File: src/rtl/stepper_regs_pkg.sv
// stepper_regs_pkg: register map shared by the step/dir monitor and the stepper controller
package stepper_regs_pkg;
  localparam logic [2:0] ADDR_CTRL     = 3'd0;
  localparam logic [2:0] ADDR_POSITION = 3'd1;
  localparam logic [2:0] ADDR_PERIOD   = 3'd2;
  localparam logic [2:0] ADDR_TARGET   = 3'd3;
  localparam logic [2:0] ADDR_STATUS   = 3'd4;
  localparam logic [2:0] ADDR_TIMEOUT  = 3'd5;
  localparam logic [2:0] ADDR_STEPCNT  = 3'd6;
  localparam logic [2:0] ADDR_ID       = 3'd7;
  localparam int CTRL_COUNT_EN = 0;
  localparam int CTRL_IRQ_EN   = 1;
  localparam int CTRL_DIR_INV  = 2;
  localparam int CTRL_POS_CLR  = 3;
  localparam int STATUS_HIT    = 0;
  localparam logic [31:0] ID_VALUE = 32'h5344_4D31;
  typedef struct packed {
    logic dir_inv;
    logic irq_en;
    logic count_en;
  } ctrl_t;
  typedef struct packed {
    logic en;
    logic pvalid;
    logic stalled;
    logic hit;
  } status_t;
endpackage

File: src/rtl/step_dir_monitor_if.sv
// step_dir_monitor_if: Avalon-MM slave bus of the step/dir monitor
interface step_dir_monitor_if;
  logic        avs_cs;
  logic        avs_read;
  logic        avs_write;
  logic [2:0]  avs_address;
  logic [31:0] avs_writedata;
  logic [31:0] avs_readdata;
  modport master (output avs_cs, avs_read, avs_write, avs_address, avs_writedata, input avs_readdata);
  modport slave (input avs_cs, avs_read, avs_write, avs_address, avs_writedata, output avs_readdata);
endinterface

File: src/rtl/sd_sync.sv
// sd_sync: 2-FF synchronizer with rising-edge detect on i_edge, equal-depth sync for i_lvl
module sd_sync #(
  parameter int W = 1
) (
  input  logic         clk,
  input  logic         rst_n,
  input  logic         i_edge,
  input  logic [W-1:0] i_lvl,
  output logic         o_rise,
  output logic [W-1:0] o_lvl
);
  logic [W:0] r_meta, r_sync;
  logic       r_prev;
  logic [2:0] r_vld;
  // r_vld gates the edge until r_prev holds a real sample, so a level already high at reset release is not an edge
  always_ff @(posedge clk or negedge rst_n) begin
    if (!rst_n) begin
      r_meta <= '0;
      r_sync <= '0;
      r_prev <= 1'b0;
      r_vld  <= '0;
    end else begin
      r_meta <= {i_lvl, i_edge};
      r_sync <= r_meta;
      r_prev <= r_sync[0];
      r_vld  <= {r_vld[1:0], 1'b1};
    end
  end
  assign o_rise = r_sync[0] & ~r_prev & r_vld[2];
  assign o_lvl  = r_sync[W:1];
endmodule

File: src/rtl/step_dir_monitor.sv
// step_dir_monitor: counts stepper drive step/dir pulses into position, step count, period and stall status
module step_dir_monitor
  import stepper_regs_pkg::*;
#(
  parameter logic [31:0] TIMEOUT_DEFAULT = 32'd1_000_000
) (
  input  logic              avs_clk,
  input  logic              avs_reset_n,
  step_dir_monitor_if.slave avs,
  input  logic              step_in,
  input  logic              dir_in,
  input  logic              en_in,
  output logic              irq
);
  ctrl_t       r_ctrl;
  logic [31:0] r_pos, r_period, r_target, r_timeout, r_stepcnt, r_pcnt, r_rdata;
  logic        r_hit, r_pvalid;
  logic        w_rise, w_dir, w_en, w_wr, w_step, w_pos_wr, w_count_rise;
  logic [7:0]  w_sel;
  logic [31:0] w_wd, w_pos_next, w_rdata;
  status_t     w_status;
  sd_sync #(.W(2)) u_sync (
    .clk    (avs_clk),
    .rst_n  (avs_reset_n),
    .i_edge (step_in),
    .i_lvl  ({en_in, dir_in}),
    .o_rise (w_rise),
    .o_lvl  ({w_en, w_dir})
  );
  assign w_wd         = avs.avs_writedata;
  assign w_wr         = avs.avs_cs & avs.avs_write;
  assign w_sel        = w_wr ? 8'(1) << avs.avs_address : '0;
  assign w_step       = w_rise & w_en & r_ctrl.count_en;
  assign w_pos_next   = r_pos + ((w_dir ^ r_ctrl.dir_inv) ? 32'd1 : '1);
  assign w_pos_wr     = w_sel[ADDR_POSITION] | (w_sel[ADDR_CTRL] & w_wd[CTRL_POS_CLR]);
  assign w_count_rise = w_sel[ADDR_CTRL] & w_wd[CTRL_COUNT_EN] & ~r_ctrl.count_en;
  assign w_status     = status_t'({w_en, r_pvalid, r_pcnt >= r_timeout, r_hit});
  assign irq          = r_hit & r_ctrl.irq_en;
  assign avs.avs_readdata = r_rdata;
  always_comb begin
    w_rdata = '0;
    case (avs.avs_address)
      ADDR_CTRL:     w_rdata = {29'd0, r_ctrl};
      ADDR_POSITION: w_rdata = r_pos;
      ADDR_PERIOD:   w_rdata = r_period;
      ADDR_TARGET:   w_rdata = r_target;
      ADDR_STATUS:   w_rdata = {28'd0, w_status};
      ADDR_TIMEOUT:  w_rdata = r_timeout;
      ADDR_STEPCNT:  w_rdata = r_stepcnt;
      default:       w_rdata = ID_VALUE;
    endcase
  end
  always_ff @(posedge avs_clk or negedge avs_reset_n) begin
    if (!avs_reset_n) begin
      r_ctrl    <= '0;
      r_pos     <= '0;
      r_period  <= '0;
      r_target  <= '0;
      r_timeout <= TIMEOUT_DEFAULT;
      r_stepcnt <= '0;
      r_pcnt    <= '0;
      r_hit     <= 1'b0;
      r_pvalid  <= 1'b0;
      r_rdata   <= '0;
    end else begin
      if (w_sel[ADDR_CTRL]) r_ctrl <= ctrl_t'(w_wd[2:0]);
      if (w_sel[ADDR_TARGET]) r_target <= w_wd;
      if (w_sel[ADDR_TIMEOUT]) r_timeout <= w_wd;
      if (w_step & r_pvalid) r_period <= r_pcnt + 32'd1;
      if (avs.avs_cs & avs.avs_read) r_rdata <= w_rdata;
      r_pos     <= w_sel[ADDR_POSITION] ? w_wd : w_pos_wr ? '0 : w_step ? w_pos_next : r_pos;
      r_stepcnt <= w_sel[ADDR_STEPCNT] ? '0 : r_stepcnt + {31'd0, w_step};
      r_pcnt    <= w_step ? '0 : r_pcnt + {31'd0, ~&r_pcnt};
      r_pvalid  <= w_count_rise ? 1'b0 : r_pvalid | w_step;
      // a hit set by a step outranks a same-cycle W1C; a step overridden by a POSITION write cannot hit
      r_hit     <= (w_step & ~w_pos_wr & (w_pos_next == r_target)) |
                   (r_hit & ~(w_sel[ADDR_STATUS] & w_wd[STATUS_HIT]));
    end
  end
endmodule

File: src/flat_wrapper.sv
// flat-port wrapper written by rule: the top's interface ports become plain ports
module step_dir_monitor_flat import stepper_regs_pkg::*;
#(
  parameter logic [31:0] TIMEOUT_DEFAULT = 32'd1_000_000
)
  (avs_clk, avs_reset_n, step_in, dir_in, en_in, irq, avs_avs_cs, avs_avs_read, avs_avs_write, avs_avs_address, avs_avs_writedata, avs_avs_readdata);
  step_dir_monitor_if avs_i ();
  input  logic avs_clk;
  input  logic avs_reset_n;
  input  logic step_in;
  input  logic dir_in;
  input  logic en_in;
  output logic irq;
  input wire logic [$bits(avs_i.avs_cs)-1:0] avs_avs_cs;
  input wire logic [$bits(avs_i.avs_read)-1:0] avs_avs_read;
  input wire logic [$bits(avs_i.avs_write)-1:0] avs_avs_write;
  input wire logic [$bits(avs_i.avs_address)-1:0] avs_avs_address;
  input wire logic [$bits(avs_i.avs_writedata)-1:0] avs_avs_writedata;
  output wire logic [$bits(avs_i.avs_readdata)-1:0] avs_avs_readdata;
  assign avs_i.avs_cs = avs_avs_cs;
  assign avs_i.avs_read = avs_avs_read;
  assign avs_i.avs_write = avs_avs_write;
  assign avs_i.avs_address = avs_avs_address;
  assign avs_i.avs_writedata = avs_avs_writedata;
  assign avs_avs_readdata = avs_i.avs_readdata;
  step_dir_monitor #(.TIMEOUT_DEFAULT(TIMEOUT_DEFAULT)) u_core (.avs_clk(avs_clk), .avs_reset_n(avs_reset_n), .avs(avs_i), .step_in(step_in), .dir_in(dir_in), .en_in(en_in), .irq(irq));
endmodule
File: config.mk
export PLATFORM = ihp-sg13g2
export DESIGN_NAME = step_dir_monitor_flat
export DESIGN_NICKNAME = d
export VERILOG_FILES = /design/src/rtl/stepper_regs_pkg.sv /design/src/rtl/step_dir_monitor_if.sv /design/src/rtl/sd_sync.sv /design/src/rtl/step_dir_monitor.sv /design/src/flat_wrapper.sv
export SDC_FILE = /design/constraint.sdc
export NUM_CORES = 1
export LEC_CHECK = 0
export BUFFER_PORTS_ARGS = -buffer_cell sg13g2_buf_2
export CORE_MARGIN = 20
export CORE_UTILIZATION = 45
export CTS_BUF_LIST = sg13g2_buf_2
export DETAILED_ROUTE_END_ITERATION = 6
export MAX_ROUTING_LAYER = Metal4
export PLACE_DENSITY = 0.65
export SLEW_MARGIN = 40
export SYNTH_ARGS = -nofsm -noshare
export SYNTH_HDL_FRONTEND = slang
export SYNTH_SLANG_ARGS = --single-unit
File: constraint.sdc
create_clock -name avs_clk -period 1.8 [get_ports avs_clk]
set_input_delay 0 -clock avs_clk [delete_from_list [all_inputs] [get_ports avs_clk]]
set_output_delay 0 -clock avs_clk [all_outputs]
set_load 0.1 [all_outputs]
## Word-level counts from Yosys, hierarchy flattened

Index checks and enable logic that the tools add are counted.

| storage, ports and cells | value |
|---|---|
| bits in registers | 239 |
| output and inout port bits | 33 |

| operators by class | value |
|---|---|
| $lt $le $gt $ge | 1 |
| reduce and logical (&&, ||, !) cells | 4 |
| bitwise logic cells | 23 |
| shifts and indexed selects | 1 |
| add/subtract/negate cells | 4 |
| mux-type cells | 9 |
| eq/ne operators | 7 |

Operators by type and width:

| cell | count |
|---|---|
| 32-bit one-hot mux with 7 select lines | 1 |
| 32-bit two-way mux | 6 |
| 32-bit by 1-bit adder with 32-bit output | 2 |
| 32-bit by 1-bit adder with 32-bit output, second input constant | 1 |
| 32-bit adder | 1 |
| 32-bit == test | 1 |
| 32-bit >= comparator | 1 |
| 32-bit AND reduction | 1 |
| 1-bit bitwise AND | 15 |
| 3-bit == test, second input constant | 3 |
| 7-bit two-way mux | 1 |
| 1-bit by 3-bit left shift with 7-bit output, first input constant | 1 |
| 3-bit by 2-bit == test with 1-bit output, second input constant | 2 |
| 1-bit NOT | 4 |
| 3-bit by 1-bit == test with 1-bit output, second input constant | 1 |
| 3-bit logical NOT | 1 |
| 1-bit OR | 3 |
| 3-bit nonzero test | 1 |
| 1-bit logical NOT | 1 |
| 1-bit two-way mux | 1 |
| 1-bit bitwise XOR | 1 |

## Depth between registers and ports, before layout

Gate-level depths: netlist of run 1.

| depth | value |
|---|---|
| depth in word-level cells | 8 |
| depth in mapped cells | 14 |
| depth with buffers taken out | 8 |

## Cells and area by module

Synthesis of run 1 repeated with hierarchy kept, for this count alone.

| unflattened totals | value |
|---|---|
| cells, all modules | 1689 |
| area total of the unflattened synthesis | 26304.4 sq um |

By module, submodules not included:

| module | sequential area each (sq um) | instances | cells each | area each (sq um) |
|---|---|---|---|---|
| step_dir_monitor | 11218.4 | 1 | 1674 | 25772.8 |
| sd_sync | 489.9 | 1 | 15 | 531.6 |

## Least setup slack after synthesis of run 1

No wires, ideal clock.

| timing path | value |
|---|---|
| kind | reg-to-reg |
| start point | register u_core.r_pcnt[0] |
| end point | register u_core.r_pcnt[15] |
| data required time | 1.678 ns |
| library setup time | 0.122 ns |
| slack | 0.046 ns |
| arrival time | 1.632 ns |
| cell stages (with the launch flop) | 15 |
| period minus slack after synthesis | 1.754 ns |
| path buffers | 6 |
| path through | dfrbpq_1 -> buf_4 -> and3_1 -> buf_4 -> and4_1 -> buf_8 -> and4_1 -> buf_2 -> nand4_1 -> buf_2 -> or3_1 -> buf_4 -> nor2b_1 -> xnor2_1 -> nor2_1 |

| on the way | value |
|---|---|
| word-level cells in the longest chain between the ends | 4 |

RTL lines:

| element | line | RTL |
|---|---|---|
| start: declaration | step_dir_monitor.sv:16 | `logic [31:0] r_pos, r_period, r_target, r_timeout, r_stepcnt, r_pcnt, r_rdata;` |
| start signal: assignment | step_dir_monitor.sv:73 | `r_pcnt <= w_step ? '0 : r_pcnt + {31'd0, ~&r_pcnt};` |
| 32-bit AND reduction | step_dir_monitor.sv:73 |  |
| 1-bit logical NOT | step_dir_monitor.sv:73 |  |
| 32-bit by 1-bit adder with 32-bit output (*) | step_dir_monitor.sv:73 |  |
| 32-bit two-way mux (*) | step_dir_monitor.sv:73 |  |

Every way passes the cells marked *; elsewhere a longest branch is shown, timed or not.
A chain may end at the register's enable or synchronous reset.

## Final worst setup path of run 1

| timing path | value |
|---|---|
| start point | register u_core.r_pos[2] |
| end point | register u_core.r_hit |

| on the way | value |
|---|---|
| word-level cells in the longest chain between the ends | 4 |

RTL lines:

| element | line | RTL |
|---|---|---|
| start: declaration | step_dir_monitor.sv:16 |  |
| start signal: assignment | step_dir_monitor.sv:71 | `r_pos <= w_sel[ADDR_POSITION] ? w_wd : w_pos_wr ? '0 : w_step ? w_pos_next : r_pos;` |
| 32-bit adder | step_dir_monitor.sv:34 | `assign w_pos_next = r_pos + ((w_dir ^ r_ctrl.dir_inv) ? 32'd1 : '1);` |
| 32-bit == test | step_dir_monitor.sv:76 | `r_hit <= (w_step & ~w_pos_wr & (w_pos_next == r_target)) \|` |
| 1-bit bitwise AND | step_dir_monitor.sv:76 |  |
| 1-bit OR | step_dir_monitor.sv:76 |  |
| end signal: assignment | step_dir_monitor.sv:76 |  |
| end: declaration | step_dir_monitor.sv:17 | `logic r_hit, r_pvalid;` |

No other way between the ends.

==> results of run 1 <==
[how the worst max path moves through the flow]
stage	endpoint	slack (ns)	depth (start not counted)
finish	u_core.r_hit$_DFF_PN0_	-0.13	11
global route	u_core.r_hit$_DFF_PN0_	-0.24	13
floorplan	u_core.r_pcnt[15]$_DFF_PN0_	0.05	14
global placement	u_core.r_hit$_DFF_PN0_	-0.06	10
CTS	u_core.r_hit$_DFF_PN0_	-0.07	11
detailed placement	u_core.r_hit$_DFF_PN0_	-0.21	12
[cell families after synthesis]
family,Yosys count
AOI/OAI and AO/OA,393
DFF,239
other,1
xor gates and xnor gates,112
and+or+nand+nor,638
buffers and inverters,282
muxes,111
[layout by cell type, fill, tap and decap left out, drive strengths merged]
master | Yosys | layout
or4 | 10 | 10
mux4 | 1 | 1
nand3 | 68 | 68
nand3b | 6 | 6
nand2 | 154 | 154
a21o | 32 | 32
and4 | 14 | 14
xnor2 | 68 | 68
nor2 | 136 | 136
nand2b | 23 | 23
or3 | 9 | 9
nor3 | 43 | 43
nand4 | 41 | 41
nor4 | 34 | 34
dfrbpq | 239 | 239
tiehi | 1 | 1
and3 | 17 | 17
a21oi | 123 | 123
antennanp | 0 | 1
mux2 | 110 | 110
a22oi | 71 | 71
and2 | 33 | 33
inv | 51 | 83
or2 | 17 | 17
nor2b | 33 | 33
dlygate4sd3 | 0 | 49
o21ai | 138 | 138
a221oi | 29 | 29
xor2 | 44 | 44
buf | 231 | 545
[per-stage QoR]
step,worst slack (ns),cells
5_1_grt,-0.237,2172
4_1_cts,-0.0674,2160
3_3_place_gp,-0.0554,1982
2_1_floorplan,0.0459,1776
6_report,-0.132,2172
3_5_place_dp,-0.212,1983
[power breakdown]
group / total, mW / internal (mW) / switching [mW]
clock: 2.40 / 0.941 / 1.46
combinational: 5.48 / 2.25 / 3.23
sequential: 9.14 / 8.46 / 0.683
total: 17.0 / 11.6 / 5.37
[registers in the layout, summed over array words and instances (netlist names)]
register and cells:
u_core.avs.avs_readdata 32, u_core.r_target 32, u_core.r_timeout 32, u_core.r_hit 1, u_core.r_pcnt 32, u_core.r_stepcnt 32, u_core.u_sync.r_meta 3, u_core.r_pvalid 1
u_core.u_sync.r_sync 3, u_core.r_period 32, u_core.r_pos 32, u_core.u_sync.r_prev 1, u_core.r_ctrl 3, u_core.u_sync.r_vld 3
[synthesized netlist by cell type, types with 17 or more instances]
library cell  instances
dfrbpq_1            239
buf_1               156
nand2_1             154
o21ai_1             138
nor2_1              133
a21oi_1             122
mux2_1              110
a22oi_1              71
nand3_1              68
xnor2_1              68
buf_2                53
inv_1                51
xor2_1               44
nand4_1              41
nor3_1               41
and2_1               33
nor2b_1              33
a21o_1               32
a221oi_1             29
nor4_1               26
nand2b_1             23
or2_1                17
[layout make-up]
type	count	area [um^2]	area share, %
Sequential cell	239	11700	37.8
Inverter	51	278	0.894
Timing Repair Buffer	513	4600	14.8
Antenna cell	1	5.44	0.0175
Clock inverter	32	185	0.596
Tie cell	1	7.26	0.0234
Multi-Input combinational cell	1254	13500	43.5
Clock buffer	81	735	2.37
[metal layers]
layer   vias up  track usage (%)  wire, um
Metal1     7077                -         -
Metal2     6766             26.8     33600
Metal3      679             16.8     29800
Metal4        0            0.432      4490
Metal5        -                -         0
[critical path: stages, from the launching register on]
cell      delay, ns
dfrbpq_1       0.21
buf_1          0.10
buf_1          0.10
nor3_1         0.10
buf_1          0.15
nand3b_1       0.15
o21ai_1        0.24
xnor2_1        0.12
nor3_1         0.13
and4_1         0.23
nand4_1        0.14
o21ai_1        0.13
[what timing repair did]
| item | 4_1_cts | 5_1_grt |
|---|---|---|
| gates resized for setup | 24 | 12 |
| hold buffers | 47 | 2 |
| pin swaps | 26 | 21 |
| setup buffers | 17 | 9 |
| endpoints found under the hold margin | 112 | 2 |
| endpoints found under the setup margin | 5 | 29 |
==> flow_summary.toml, run 1 <==
[run_status]
outcome = "finished, violations left"
failed_checks = "fanout limit, setup timing"

[final_layout]
fin_area_mm2 = 0.0310
syn_to_final_growth_pct = 13.4
fillers = 3405
final_nets = 2178
utilization_pct = 52.1
drive_gt1_share_pct = 12.5

[die]
initial_utilization_pct = 45.9
die_w_um = 287
num_rows = 64
coreArea_mm2 = 0.0596
ios = 76
dieArea_mm2 = 0.0822
num_tap_cells = 0
die_h_um = 287

[setup_path]
cp_max_fo = 5
path_class = "flop to flop"
reg2reg_from = "u_core.r_pos[2]$_DFFE_PN0P_"
rrSetupSlack_ns = -0.13
endpoint_kind = "flop"
worstSetupStartpoint = "u_core.r_pos[2]$_DFFE_PN0P_"
regToRegEndpoint = "u_core.r_hit$_DFF_PN0_"
rr_worst_depth = 11
crit_required_ns = 2.14
arrival_ns = 2.27
critPathLaunchType = "flop"

[clock_tree]
cts.clk_slew.worst_paths_ns = 0.05
cts_inserted_buffers = 75
cts.sink_count = 239
cts_max_path_buffers = 3
cts_tree = "done"
clock_latency_ns = 0.50
cts_root_buf = "buf_2"
cts_max_level = 4

[power]
ir_worst_vdd_mv = 10.4
powerDensity_mw_per_mm2 = 548
p_total_mw = 17.0
p_leak_nw = 1930

[synth]
synth.yosys.seq_area_share_pct = 42.8
syn_area_mm2 = 0.0274
synth_top_area_share_pct = 42.8
synthTopCellsByArea = "dfrbpq_1 43%, mux2_1 7.3%, o21ai_1 4.6%"
syn_inst = 1776
synth-seq-cells = 239
yosys_most_used_dff = "dfrbpq_1"
synth_area_leader_cell = "dfrbpq_1"
avgSynthCellArea_um2 = 15.4
synth-xor-area-share_pct = 5.94
synth_compound_area_share_pct = 14.5
synth_nets = 1819
muxShareOfSynthArea_pct = 7.43
synthDistinctLibCells = 36
synth_simple_gate_area_share_pct = 21.0
yosysWarnings = 1
synth_comb_area_leader = "simple AND/OR/NAND/NOR gates"

[worst_hold_path]
hold_start = "avs_avs_writedata[16]"
hold_path_end = "u_core.r_timeout[16]$_DFFE_PN1P_"
min_path_cells = 3
hold_class = "input pin to flop"

[timing]
fin_ws_ns = -0.132
tightest_slew_ns = 0.597
slew_violations = 0
setup_viol_count_final = 1
post-route-period-util_pct = 107
slew_headroom_pct = 76.2
rsz0062_at_grt = "yes"
timing.hold.ws_ns = 0.0671
hold_viol = 0
fmax_mhz = 518
drv_fanout = 1
tns_ns = -0.132
period_minus_slack_ns = 1.93
fin_skew_ns = 0.0337

[global_routing]
grt_pass1_vias = 14208
grt_usage_pct = 14.9
grt_antenna_before_repair = 1
grt_max_degree = 17
grt_overflow = 0
grt_pass1_wl_mm = 102

[drt]
drt-total-wl_mm = 67.8
drtIter0Drc = 932
drt_first_pass_iters = 5
vias_per_cell = 6.69
avgRoutedWirePerCell_um = 31.2
remaining_drc_errors = 0
vias = 14522
antenna_left = 0

[placement]
placed_cell_area_mm2 = 0.0289
portBuffers = 75
hpwl_mm = 53.7
place_congestion = 0.694

[flow_run]
drv_cap = 0
Note: power is estimated with default switching activity, not from simulation.
==> inputs of run 2 (changes only) <==
--- a/config.mk
+++ b/config.mk
@@ -15,4 +15,5 @@
 export SLEW_MARGIN = 40
 export SYNTH_ARGS = -nofsm -noshare
 export SYNTH_HDL_FRONTEND = slang
+export SYNTH_HIERARCHICAL = 1
 export SYNTH_SLANG_ARGS = --single-unit
==> run 2 against run 1 <==
Compared with the run above: the flow still finishes with violations (fanout limit, setup timing); synthesized cell count is 4.9% lower; cell count shrank 5.2%; hold slack got worse by 0.0063 ns; via count shrank 5.9%; sequential power hardly changed; power is 3.9% lower; clock power about the same; flip-flop and latch count unchanged; non-clock buffer count decreased by 40; die area is 3.3% lower; highest routed layer unchanged.
==> flow_summary.toml, run 2 <==
[run_status]
outcome = "finished, violations left"
failed_checks = "fanout limit, setup timing"

[placement]
place_congestion = 0.669
portBuffers = 75
hpwl_mm = 50.6
place_inst = 1874

[drt]
wl_metal2_mm = 31.6
avgRoutedWirePerCell_um = 31.0
vias_per_cell = 6.64
antenna_left = 0
remaining_drc_errors = 0
drt-total-wl_mm = 64.0
drtIter0Drc = 1084
drt_first_pass_iters = 5
vias = 13671
dr_wl_metal4_mm = 4.35
wl_metal3_mm = 28.0

[final_layout]
layout.cells.non_filler = 2060
seqCellArea_mm2 = 0.0117
final_common_cell = "buf_1"
multi_input_area_mm2 = 0.0127
drive_gt1_share_pct = 12.6
syn_to_final_growth_pct = 13.8
fillers = 3297
layout_common_cells = "294 x buf_1, 228 x dfrbpq_1, 193 x buf_2"
final_nets = 2068

[timing]
tightest_slew_ns = 0.386
drv_fanout = 1
rsz0062_at_grt = "yes"
slew_headroom_pct = 84.6
tns_ns = -0.138
setup_viol_count_final = 4
period_minus_slack_ns = 1.85
fin_skew_ns = 0.0314
slew_violations = 0
post-route-period-util_pct = 103
fin_ws_ns = -0.0492
hold_viol = 0
fmax_mhz = 541

[synth]
synth_nets = 1732
synth.most_common_cell = "dfrbpq_1"
synth_area_leader_cell = "dfrbpq_1"
yosysWarnings = 5
syn_inst = 1689
yosys_most_used_dff = "dfrbpq_1"
synth-seq-cells = 239
synth_top_area_share_pct = 44.5
synthTopCellsByArea = "dfrbpq_1 45%, mux2_1 7.4%, o21ai_1 4.9%"
synth.yosys.seq_area_share_pct = 44.5
synth_common_cells = "239 x dfrbpq_1, 173 x nand2_1, 171 x buf_1, 142 x o21ai_1, 127 x nor2_1"
synthDistinctLibCells = 35
avgSynthCellArea_um2 = 15.6
syn_area_mm2 = 0.0263

[clock_tree]
clock_latency_ns = 0.49
cts_max_level = 4
cts_root_buf = "buf_2"
cts.clk_slew.worst_paths_ns = 0.07
cts_max_path_buffers = 3
cts_inserted_buffers = 75
cts.sink_count = 239
cts_tree = "done"

[die]
dieArea_mm2 = 0.0794
die_h_um = 282
die_w_um = 282
ios = 76
coreArea_mm2 = 0.0575
num_tap_cells = 0
num_rows = 63
initial_utilization_pct = 45.8

[global_routing]
grt_pass1_wl_mm = 95.0
grt_usage_pct = 14.2
grt_antenna_before_repair = 1
grt_pass1_vias = 13362
grt_overflow = 0
grt_max_degree = 17

[setup_path]
path_class = "flop to flop"
crit_required_ns = 2.17
critPathLaunchType = "flop"
arrival_ns = 2.22
endpoint_kind = "flop"
cp_max_fo = 4

[power]
powerDensity_mw_per_mm2 = 546
p_leak_nw = 1870
ir_worst_vdd_mv = 9.48

[flow_run]
drv_cap = 0

[worst_hold_path]
hold_class = "input pin to flop"
run 2: cell count changes after synthesis, sizes merged, moves of 9 or more:
cell | before | now
nand2 | 154 | 173
buf | 231 | 214
nor2b | 33 | 16
xnor2 | 68 | 82
and2 | 33 | 23
a21oi | 123 | 114
nand4 | 41 | 32
nor2 | 136 | 127
run 2: worst paths after layout:
path,end,startpoint,slack (ns),depth (start not counted)
hold / removal,u_core/r_timeout[18]$_DFFE_PN1P_,avs_avs_writedata[18],0.06,3
min in group asynchronous,u_core/r_pcnt[6]$_DFF_PN0_,avs_reset_n,0.27,3
hold reg to reg,u_core/u_sync/r_sync[2]$_DFF_PN0_,u_core/u_sync/r_meta[2]$_DFF_PN0_,0.19,0
setup / recovery,u_core/r_stepcnt[29]$_DFF_PN0_,u_core/u_sync/r_prev$_DFF_PN0_,-0.05,12
setup reg to reg,u_core/r_stepcnt[29]$_DFF_PN0_,u_core/u_sync/r_prev$_DFF_PN0_,-0.05,12
max in group asynchronous,u_core/r_target[6]$_DFFE_PN0P_,avs_reset_n,0.96,5
run 2: cell type report:
type / count / area share, %
clock buffers: 81 / 2.45
multi-input cells: 1187 / 42.5
tie cells: 1 / 0.0242
inverters: 48 / 0.879
clock inverters: 30 / 0.606
repair buffers: 473 / 14.4
flip-flops and latches: 239 / 39.2
diodes: 1 / 0.0182
run 2: cell families (layout without fill, tap and decap cells):
family          count (synthesis)  count (layout)  synth area share, %
simple gates                  580             580                 19.3
compound gates                372             372                 14.1
buf+inv                       262             632                 7.58
flops                         239             239                 44.5
xor+xnor                      127             127                 7.01
mux                           108             108                 7.53
other cells                     1               2               0.0276
run 2: worst max-delay path, cell delays in order, from the launching register on:
cell      delay, ns
dfrbpq_1       0.18
inv_2          0.02
and3_1         0.11
and3_2         0.14
and4_1         0.14
and4_1         0.17
nand3_1        0.12
or4_1          0.23
buf_1          0.09
nor3_2         0.10
and2_2         0.15
nand3_1        0.11
mux2_1         0.16
run 2: where the power goes:
group / switching, mW / internal (mW) / total (mW)
sequential: 0.662 / 8.48 / 9.14
combinational: 2.84 / 1.99 / 4.84
clock: 1.43 / 0.941 / 2.37
run 2: timing repair:
item                                   CTS  global route
endpoints found under the hold margin  124             8
hold buffers                            45             7
gates resized for setup                 19            34
pin swaps                               13            44
setup buffers                           10            18
gates cloned                             0             0
setup endpoints to repair                7            26
run 2: metal layers:
layer,GRT usage [%],part of all wire [%],up-vias
Metal2,25.5,49,6391
Metal3,16.2,44,594
Metal1,-,-,6686
Metal4,0.417,6.8,0
Metal5,-,0,-
run 2: per-stage QoR:
stage	power (mW)	worst slack, ns	area (um^2)	hold WS, ns	util [%]
final	16.3	-0.0492	29900	0.0608	52.1
after global routing	17.0	-0.183	29900	-0.0000545	52.1
after CTS	16.2	-0.000224	29600	0.00157	51.5
after detailed placement	13.8	-0.0860	27800	0.0917	48.3
after global placement	13.7	-0.0406	27800	0.0906	48.3
after floorplan	12.3	-0.226	26300	0.0322	-
==> inputs of run 3 (changes only) <==
--- a/config.mk
+++ b/config.mk
@@ -10,8 +10,6 @@
 export CORE_UTILIZATION = 45
 export CTS_BUF_LIST = sg13g2_buf_2
 export DETAILED_ROUTE_END_ITERATION = 6
-export MAX_ROUTING_LAYER = Metal4
-export PLACE_DENSITY = 0.65
 export SLEW_MARGIN = 40
 export SYNTH_ARGS = -nofsm -noshare
 export SYNTH_HDL_FRONTEND = slang
==> constraint.sdc (replaced) <==
create_clock -name avs_clk -period 1.84 [get_ports avs_clk]
set_input_delay 0 -clock avs_clk [delete_from_list [all_inputs] [get_ports avs_clk]]
set_output_delay 0 -clock avs_clk [all_outputs]
set_load 0.1 [all_outputs]
==> run 3 against run 2 <==
Compared with the run above: the run still ends with fanout limit, setup timing unresolved; critical path depth shrank 1; non-clock buffer count decreased by 21; flip-flop and latch count unchanged; design area fell by 1.1%; combinational power fell by 4.3%; hold slack gained 0.010 ns; via count is 0.47% lower; critical path type unchanged; critical endpoint is now u_core/r_hit$_DFF_PN0_; largest power group unchanged.
==> flow_summary.toml, run 3 (synthesis gave the netlist of run 2 again) <==
[run_status]
outcome = "finished, violations left"
failed_checks = "fanout limit, setup timing"

[power]
powerDensity_mw_per_mm2 = 535
p_clk_share_pct = 14.4
p_total_mw = 15.8
p_leak_nw = 1890
switching_share_pct = 30.0
comb_power_share_pct = 29.2
seqPwrFrac_pct = 56.3
power.switching_mw = 4.76
p_int_mw = 11.1
ir_worst_vdd_mv = 19.6

[final_layout]
layout_common_cells = "282 x buf_1, 232 x dfrbpq_1, 188 x buf_2"
antenna_cells = 0
syn_to_final_growth_pct = 12.6
drive_gt1_share_pct = 12.0
final_nets = 2047
utilization_pct = 51.5
final_common_cell = "buf_1"

[drt]
drtIter0Drc = 1079
avgRoutedWirePerCell_um = 31.0
wl_metal2_mm = 31.2
remaining_drc_errors = 0
vias = 13607
drt_first_pass_iters = 5
wl_metal3_mm = 28.2
vias_per_cell = 6.70
dr_wl_metal4_mm = 3.51
drt-total-wl_mm = 63.0
antenna_left = 0

[clock_tree]
cts_tree = "done"
cts_max_path_buffers = 3
cts_inserted_buffers = 75
clock_latency_ns = 0.49
cts.sink_count = 239
cts.clk_slew.worst_paths_ns = 0.05
cts_max_level = 4
cts_root_buf = "buf_2"

[setup_path]
path_class = "flop to flop"
critPathLaunchType = "flop"
cp_max_fo = 6
endpoint_kind = "flop"
crit_required_ns = 2.20
arrival_ns = 2.27

[timing]
hold_viol = 0
post-route-period-util_pct = 104
slew_violations = 0
period_minus_slack_ns = 1.91
drv_fanout = 1
fmax_mhz = 525
slew_headroom_pct = 79.7
timing.hold.ws_ns = 0.0710
rsz0062_at_grt = "yes"
fin_skew_ns = 0.0412
tightest_slew_ns = 0.508
fin_ws_ns = -0.0664
setup_viol_count_final = 2

[die]
num_tap_cells = 0
num_rows = 63
coreArea_mm2 = 0.0575
dieArea_mm2 = 0.0794
initial_utilization_pct = 45.8
die_w_um = 282
ios = 76
die_h_um = 282

[global_routing]
grt_pass1_wl_mm = 94.5
grt_max_degree = 17
grt_usage_pct = 10.2
metal3_usage_pct = 16.3
grt_use_metal2_pct = 24.8
grt_pass1_vias = 13311
grt_overflow = 0
use_metal4_pct = 0.400
grt_antenna_before_repair = 1
busiest_layer = "Metal2"

[placement]
portBuffers = 75
dpl_worst_slack_ns = -0.114
hpwl_mm = 49.8
place_congestion = 0.550

[flow_run]
drv_cap = 0

[worst_hold_path]
hold_class = "input pin to flop"
run 3: changes by cell type in the layout (fill, tap and decap cells not counted), sizes merged:
cell | previous run | this run
inv | 78 | 70
antennanp | 1 | 0
buf | 502 | 485
dlygate4sd3 | 52 | 48
run 3: layer usage:
metal,part of all wire (%),vias up
Metal5,0.040,-
Metal4,5.6,6
Metal3,45,541
Metal2,50,6434
Metal1,-,6626
run 3: path summary, 6_finish.rpt:
path / from / to / slack, ns / cells after the start
setup / recovery: u_core/r_pos[8]$_DFFE_PN0P_ / u_core/r_hit$_DFF_PN0_ / -0.07 / 11
hold / removal: avs_avs_writedata[9] / u_core/r_timeout[9]$_DFFE_PN1P_ / 0.07 / 3
setup reg to reg: u_core/r_pos[8]$_DFFE_PN0P_ / u_core/r_hit$_DFF_PN0_ / -0.07 / 11
hold reg to reg: u_core/u_sync/r_vld[1]$_DFF_PN0_ / u_core/u_sync/r_vld[2]$_DFF_PN0_ / 0.20 / 0
max in group asynchronous: avs_reset_n / u_core/avs.avs_readdata[22]$_DFFE_PN0P_ / 0.94 / 5
min in group asynchronous: avs_reset_n / u_core/r_pcnt[24]$_DFF_PN0_ / 0.32 / 3
run 3: timing repair:
item | 4_1_cts | 5_1_grt
pin swaps | 11 | 34
setup buffers | 17 | 17
endpoints found under the setup margin | 7 | 18
endpoints found under the hold margin | 127 | 1
hold buffers | 47 | 1
gates cloned | 0 | 0
gates resized for setup | 13 | 21
run 3: power by group through the flow:
| stage | clock (mW) | sequential (mW) | combinational, mW |
|---|---|---|---|
| CTS | 2.27 | 8.91 | 4.51 |
| floorplan | 0 | 9.05 | 3.01 |
| global route | 2.50 | 9.00 | 5.00 |
| finish | 2.28 | 8.92 | 4.63 |
| detailed placement | 0 | 9.00 | 4.38 |
| global placement | 0 | 8.99 | 4.34 |
run 3: layout make-up:
| type | count | area, um^2 |
|---|---|---|
| fill | 3282 | 27900 |
| clock buffer | 81 | 735 |
| multi-input combinational | 1187 | 12700 |
| sequential | 239 | 11700 |
| tie | 1 | 7.26 |
| inverter | 48 | 263 |
| clock inverter | 22 | 127 |
| timing repair buffer | 452 | 4060 |
run 3: critical path, cell delays in order (launching register included):
cell,delay [ns]
dfrbpq_2,0.22
nand4_1,0.15
buf_1,0.11
nor4_2,0.18
buf_2,0.15
nand3_1,0.14
or4_1,0.29
nand2_2,0.07
xnor2_1,0.10
nand3_1,0.11
nor4_2,0.15
a21o_1,0.13
run 3: per-stage QoR:
step	cells	area [um^2]	setup TNS [ns]
2_1_floorplan	1689	26300	-0.549
3_3_place_gp	1851	27600	-0.0529
3_5_place_dp	1852	27600	-0.180
4_1_cts	2019	29400	-0.0230
5_1_grt	2030	29600	-1.48
6_report	2030	29600	-0.123
